## config.mk

```make
export PLATFORM = ihp-sg13g2
export DESIGN_NAME = frame_update_sequencer
export DESIGN_NICKNAME = d
export VERILOG_FILES = /design/src/rtl/frame_seq_pkg.sv /design/src/rtl/stage_watchdog.sv /design/src/rtl/frame_update_sequencer.sv
export SDC_FILE = /design/constraint.sdc
export NUM_CORES = 1
export LEC_CHECK = 0
export BUFFER_PORTS_ARGS = -buffer_cell sg13g2_buf_4
export CAP_MARGIN = 30
export CORE_MARGIN = 30
export CORE_UTILIZATION = 45
export CTS_CLUSTER_DIAMETER = 100
export CTS_CLUSTER_SIZE = 8
export DETAILED_ROUTE_END_ITERATION = 7
export PLACE_DENSITY = 0.66
export SLEW_MARGIN = 5
export SYNTH_ARGS = -nofsm -noshare
export SYNTH_HDL_FRONTEND = slang
export SYNTH_SLANG_ARGS = --single-unit
```

## constraint.sdc

```tcl
create_clock -name Clk_100MHz -period 2.83 [get_ports Clk_100MHz]
set_input_delay 0.566 -clock Clk_100MHz [delete_from_list [all_inputs] [get_ports Clk_100MHz]]
set_output_delay 0.566 -clock Clk_100MHz [all_outputs]
set_load 0.05 [all_outputs]
```

## src/rtl/frame_seq_pkg.sv

```systemverilog
// rtl/frame_seq_pkg.sv - state encoding and stage-index constants for the frame sequencer
package frame_seq_pkg;

  typedef enum logic [2:0] {
    ST_IDLE = 3'd0,
    ST_JSTK = 3'd1,
    ST_COL  = 3'd2,
    ST_MOVE = 3'd3,
    ST_DRAW = 3'd4
  } state_t;

  localparam int NUM_STAGES = 4;

  localparam logic [1:0] IDX_JSTK = 2'd0;
  localparam logic [1:0] IDX_COL  = 2'd1;
  localparam logic [1:0] IDX_MOVE = 2'd2;
  localparam logic [1:0] IDX_DRAW = 2'd3;

  // Stage states are numbered 1..4, so a stage's index is its code minus one.
  function automatic logic [1:0] stage_idx(input state_t s);
    return 2'(s - 3'd1);
  endfunction

endpackage

```

## src/rtl/stage_watchdog.sv

```systemverilog
// rtl/stage_watchdog.sv - per-stage cycle counter that flags a stage that never finished
module stage_watchdog #(
  parameter int TIMEOUT_CYCLES = 1_000_000
) (
  input  logic clk,
  input  logic rst_n,
  input  logic clear,
  input  logic enable,
  output logic expire
);

  localparam int CW = (TIMEOUT_CYCLES > 1) ? $clog2(TIMEOUT_CYCLES) : 1;
  localparam logic [CW-1:0] LAST = CW'(TIMEOUT_CYCLES - 1);

  logic [CW-1:0] count;

  always_ff @(posedge clk or negedge rst_n) begin
    if (!rst_n) begin
      count <= '0;
    end else if (clear) begin
      count <= '0;
    end else if (enable && count != LAST) begin
      count <= count + CW'(1);
    end
  end

  assign expire = enable && (count == LAST);

endmodule

```

## src/rtl/frame_update_sequencer.sv

```systemverilog
// rtl/frame_update_sequencer.sv - orders joystick, collision, move and draw once per frame tick
module frame_update_sequencer
  import frame_seq_pkg::*;
#(
  parameter int TIMEOUT_CYCLES = 1_000_000,
  parameter int CNT_W          = 16
) (
  input  logic             Clk_100MHz,
  input  logic             Reset_n,
  input  logic             Run,
  input  logic             VMA_busy,
  input  logic             Clear_Flags,
  output logic             Jstk_Start,
  output logic             Col_Start,
  output logic             Move_Start,
  output logic             Draw_Start,
  input  logic             Jstk_Done,
  input  logic             Col_Done,
  input  logic             Move_Done,
  input  logic             Draw_Done,
  output logic             Busy,
  output logic [2:0]       Stage,
  output logic [CNT_W-1:0] Frame_Count,
  output logic             Overrun,
  output logic             Timeout
);

  state_t                  state, state_next;
  logic                    vma_q;
  logic                    tick;
  logic [NUM_STAGES-1:0]   done_v;
  logic [NUM_STAGES-1:0]   start_q, start_next;
  logic                    cur_done;
  logic                    expire;
  logic                    busy_q;
  logic [CNT_W-1:0]        frame_q;
  logic                    overrun_q, timeout_q;
  logic                    overrun_set, timeout_set, frame_inc;

  assign tick   = vma_q & ~VMA_busy;
  assign done_v = {Draw_Done, Move_Done, Col_Done, Jstk_Done};

  // A Done on the Start cycle itself belongs to a previous request and is ignored.
  assign cur_done = (state != ST_IDLE) && done_v[stage_idx(state)] && !start_q[stage_idx(state)];

  stage_watchdog #(
    .TIMEOUT_CYCLES(TIMEOUT_CYCLES)
  ) u_watchdog (
    .clk    (Clk_100MHz),
    .rst_n  (Reset_n),
    .clear  (|start_next),
    .enable (state != ST_IDLE),
    .expire (expire)
  );

  always_comb begin
    state_next  = state;
    start_next  = '0;
    overrun_set = 1'b0;
    timeout_set = 1'b0;
    frame_inc   = 1'b0;
    case (state)
      ST_IDLE: begin
        if (tick && Run) begin
          state_next           = ST_JSTK;
          start_next[IDX_JSTK] = 1'b1;
        end
      end
      ST_JSTK, ST_COL, ST_MOVE, ST_DRAW: begin
        overrun_set = tick;
        if (cur_done) begin
          if (state == ST_DRAW) begin
            state_next = ST_IDLE;
            frame_inc  = 1'b1;
          end else begin
            state_next                   = state_t'(state + 3'd1);
            start_next[stage_idx(state) + 2'd1] = 1'b1;
          end
        end else if (expire) begin
          state_next  = ST_IDLE;
          timeout_set = 1'b1;
        end
      end
      default: state_next = ST_IDLE;
    endcase
  end

  always_ff @(posedge Clk_100MHz or negedge Reset_n) begin
    if (!Reset_n) begin
      state     <= ST_IDLE;
      vma_q     <= 1'b0;
      start_q   <= '0;
      busy_q    <= 1'b0;
      frame_q   <= '0;
      overrun_q <= 1'b0;
      timeout_q <= 1'b0;
    end else begin
      state   <= state_next;
      vma_q   <= VMA_busy;
      start_q <= start_next;
      busy_q  <= (state_next != ST_IDLE);
      if (frame_inc) frame_q <= frame_q + CNT_W'(1);
      // Set has priority over a coincident clear.
      if (overrun_set)      overrun_q <= 1'b1;
      else if (Clear_Flags) overrun_q <= 1'b0;
      if (timeout_set)      timeout_q <= 1'b1;
      else if (Clear_Flags) timeout_q <= 1'b0;
    end
  end

  assign Jstk_Start  = start_q[IDX_JSTK];
  assign Col_Start   = start_q[IDX_COL];
  assign Move_Start  = start_q[IDX_MOVE];
  assign Draw_Start  = start_q[IDX_DRAW];
  assign Busy        = busy_q;
  assign Stage       = state;
  assign Frame_Count = frame_q;
  assign Overrun     = overrun_q;
  assign Timeout     = timeout_q;

endmodule
```

==> results.py <==
metrics = {
    "run_status": {
        "status": "completed",
    },
    "timing": {
        "setup_viol": 0,
        "finClkSkew_ps": 2.65,
        "relSlewSlack_pct": 83.7,
        "min_period_over_period_pct": 59.7,
        "fin_crit_ps": 1690,
        "worst_pin_slew_ps": 409,
        "fmax_mhz": 592,
        "drv_fanout": 0,
        "fin_ws_ps": 1140,
        "hold_viol": 0,
        "rsz0062_at_grt": "no",
        "drv_slew": 0,
        "fin_tns_setup_ps": 0,
    },
    "cells_and_area": {
        "area_delta_synth_final_pct": 15.8,
        "multi_input_area_um2": 1690,
        "final_nets": 289,
        "final_common_cell": "dfrbpq_1",
        "mostFrequentLayoutCells": "dfrbpq_1 (47), buf_4 (43), nor2_1 (26)",
        "diodes": 0,
        "seq_area_um2": 2300,
        "drive_gt1_share_pct": 17.2,
        "fillCellCount": 501,
    },
    "worst_setup_path": {
        "cp_slowest_cell": "nor3_1",
        "reg2reg_slack_ps": 1140,
        "worst_ep_required_time_ps": 2940,
        "r2r_cells": 8,
        "r2r-start": "Stage[2]$_DFF_PN0_",
        "crit_path_max_incr_delay_ps": 360,
        "critPathArrivalTime_ps": 1800,
        "reg2reg_to": "u_watchdog.count[3]$_DFFE_PN0P_",
        "crit_path_start_kind": "flip-flop",
        "cp_cell_sequence": "buf_1, nor3_1, and3_1, nor3_1, nand2b_1, buf_1, buf_1, nor3_1",
        "path_class": "flip-flop to flip-flop",
        "endpoint_kind": "flip-flop",
        "crit_fanout": 8,
    },
    "grt": {
        "grt_max_degree": 9,
        "globalRouteOverflowTotal": 0,
        "grt_pass1_vias": 1762,
        "antenna_found_initial": 0,
        "grt_first_pass_wirelength_um": 10900,
        "grt.total_usage_pct": 4.00,
    },
    "place": {
        "portBuffers": 34,
        "globalplace.congestion": 0.482,
        "post-place-ws_ps": 1020,
        "dpl.hpwl_um": 5330,
    },
    "detailed_routing": {
        "drt_iter0_markers": 83,
        "vias": 1663,
        "wirelength_um": 6740,
        "vias_per_cell": 5.96,
        "firstDrtPassIters": 4,
        "antenna_left": 0,
        "drcViolationCount": 0,
        "wl_per_cell_um": 24.2,
    },
    "flow_run": {
        "cap_violations": 0,
    },
    "hold_path": {
        "hold_path_class": "flip-flop to flip-flop",
        "min_to": "Frame_Count[15]$_DFFE_PN0P_",
        "hold_depth": 1,
        "holdCritStartpoint": "Frame_Count[15]$_DFFE_PN0P_",
    },
    "clock_tree": {
        "cts-buffers-inserted": 9,
        "clock_latency_ps": 230,
        "cts_setup_buffers": 0,
        "cts_root_buf": "buf_4",
        "cts.clk_slew.worst_paths_ps": 40,
        "cts_tree": "built",
        "cts.sinks": 47,
        "postCtsHoldBufs": 0,
        "cts_resized": 0,
        "htree_levels": 3,
        "clk_path_buf_depth": 2,
    },
    "floorplanning": {
        "io_pins": 35,
        "num_tap_cells": 0,
        "die_w_um": 156,
        "core_um2": 8980,
        "dieArea_um2": 24300,
        "start_util_pct": 45.9,
        "core.rowCount": 25,
        "die_h_um": 156,
    },
    "yosys": {
        "syn_nets": 237,
        "synth_warnings": 1,
        "seq_area_frac_synth_pct": 55.8,
        "syn_inst": 228,
        "syn_area_um2": 4120,
        "post_synth.cell_area_avg_um2": 18.1,
        "synthDistinctLibCells": 30,
        "ys_ff_latch": 47,
        "ys.flop_type": "dfrbpq_1",
    },
    "power_and_ir_drop": {
        "power_mw": 1.65,
        "powerDensity_nw_per_um2": 346,
        "ir_worst_vdd_mv": 4.66,
        "p_leak_nw": 289,
    },
}
## routing by layer
layer	wire, µm	track usage (%)	vias up
Metal4	84	0	0
Metal2	3550	9.75	744
Metal5	0	0	-
Metal1	-	-	904
Metal3	3100	6.59	15
## per-stage QoR
stage | hold WS, ps | util (%) | cells | instance area, µm²
after CTS | 294 | 53.2 | 279 | 4780
after floorplan | 265 | - | 228 | 4120
after global placement | 275 | 51.7 | 269 | 4640
after global routing | 310 | 53.2 | 279 | 4780
final | 284 | 53.2 | 279 | 4780
after detailed placement | 281 | 51.7 | 269 | 4640
## synthesized netlist by cell type, drive strengths merged (3+ instances only)
cell    count  area, µm²
inv        11       59.9
nor2b      13        118
xor2       17        247
nor4        3       54.4
and3        5       63.5
xnor2      11        160
or3         4       50.8
nor2       26        189
o21ai       7       63.5
nand2      15        109
a21oi       5       45.4
nand3      14        127
nor3       14        142
or2         4       38.1
nand2b      4       36.3
and2        5       45.4
nand4       9       98.0
dfrbpq     47       2300
buf         6       70.8
## where the power goes
part	total [mW]	switching, mW	internal (mW)
Clock	0.253	0.135	0.118
Sequential	1.03	0.0359	0.996
Combinational	0.369	0.236	0.133
## state kept, by name, indices dropped and copies added, names as in the netlist
register and flops:
Timeout 1, Overrun 1, Frame_Count 16, Stage 3, Busy 1, u_watchdog.count 20, start_q 4, vma_q 1
## layout make-up
type                       count  area share, %
clock inverter                 1          0.114
multi-input combinational    164           35.4
inverter                      11           1.25
clock buffer                   9           2.73
timing repair buffer          47           12.3
sequential                    47           48.2
## worst max-delay path by stage
stage / cells after the start / from / end
after global routing: 8 / Stage[2]$_DFF_PN0_ / u_watchdog.count[3]$_DFFE_PN0P_
after CTS: 8 / Stage[2]$_DFF_PN0_ / u_watchdog.count[3]$_DFFE_PN0P_
after detailed placement: 8 / Move_Done / u_watchdog.count[3]$_DFFE_PN0P_
after floorplan: 6 / Draw_Done / Frame_Count[14]$_DFFE_PN0P_
final: 8 / Stage[2]$_DFF_PN0_ / u_watchdog.count[3]$_DFFE_PN0P_
after global placement: 8 / Move_Done / u_watchdog.count[5]$_DFFE_PN0P_
## logic make-up after synthesis
kind of cell,Yosys count,synth area share [%]
xor+xnor,28,9.85
simple gates,121,27.6
compound gates,15,3.52
buf+inv,17,3.17
flops,47,55.8
## critical path: cells and delay by family, from the launching register on
family | cells | cell delay, ps
flops | 1 | 180
simple gates | 5 | 870
buf+inv | 3 | 520
Power figures use the tool's default switching activity.
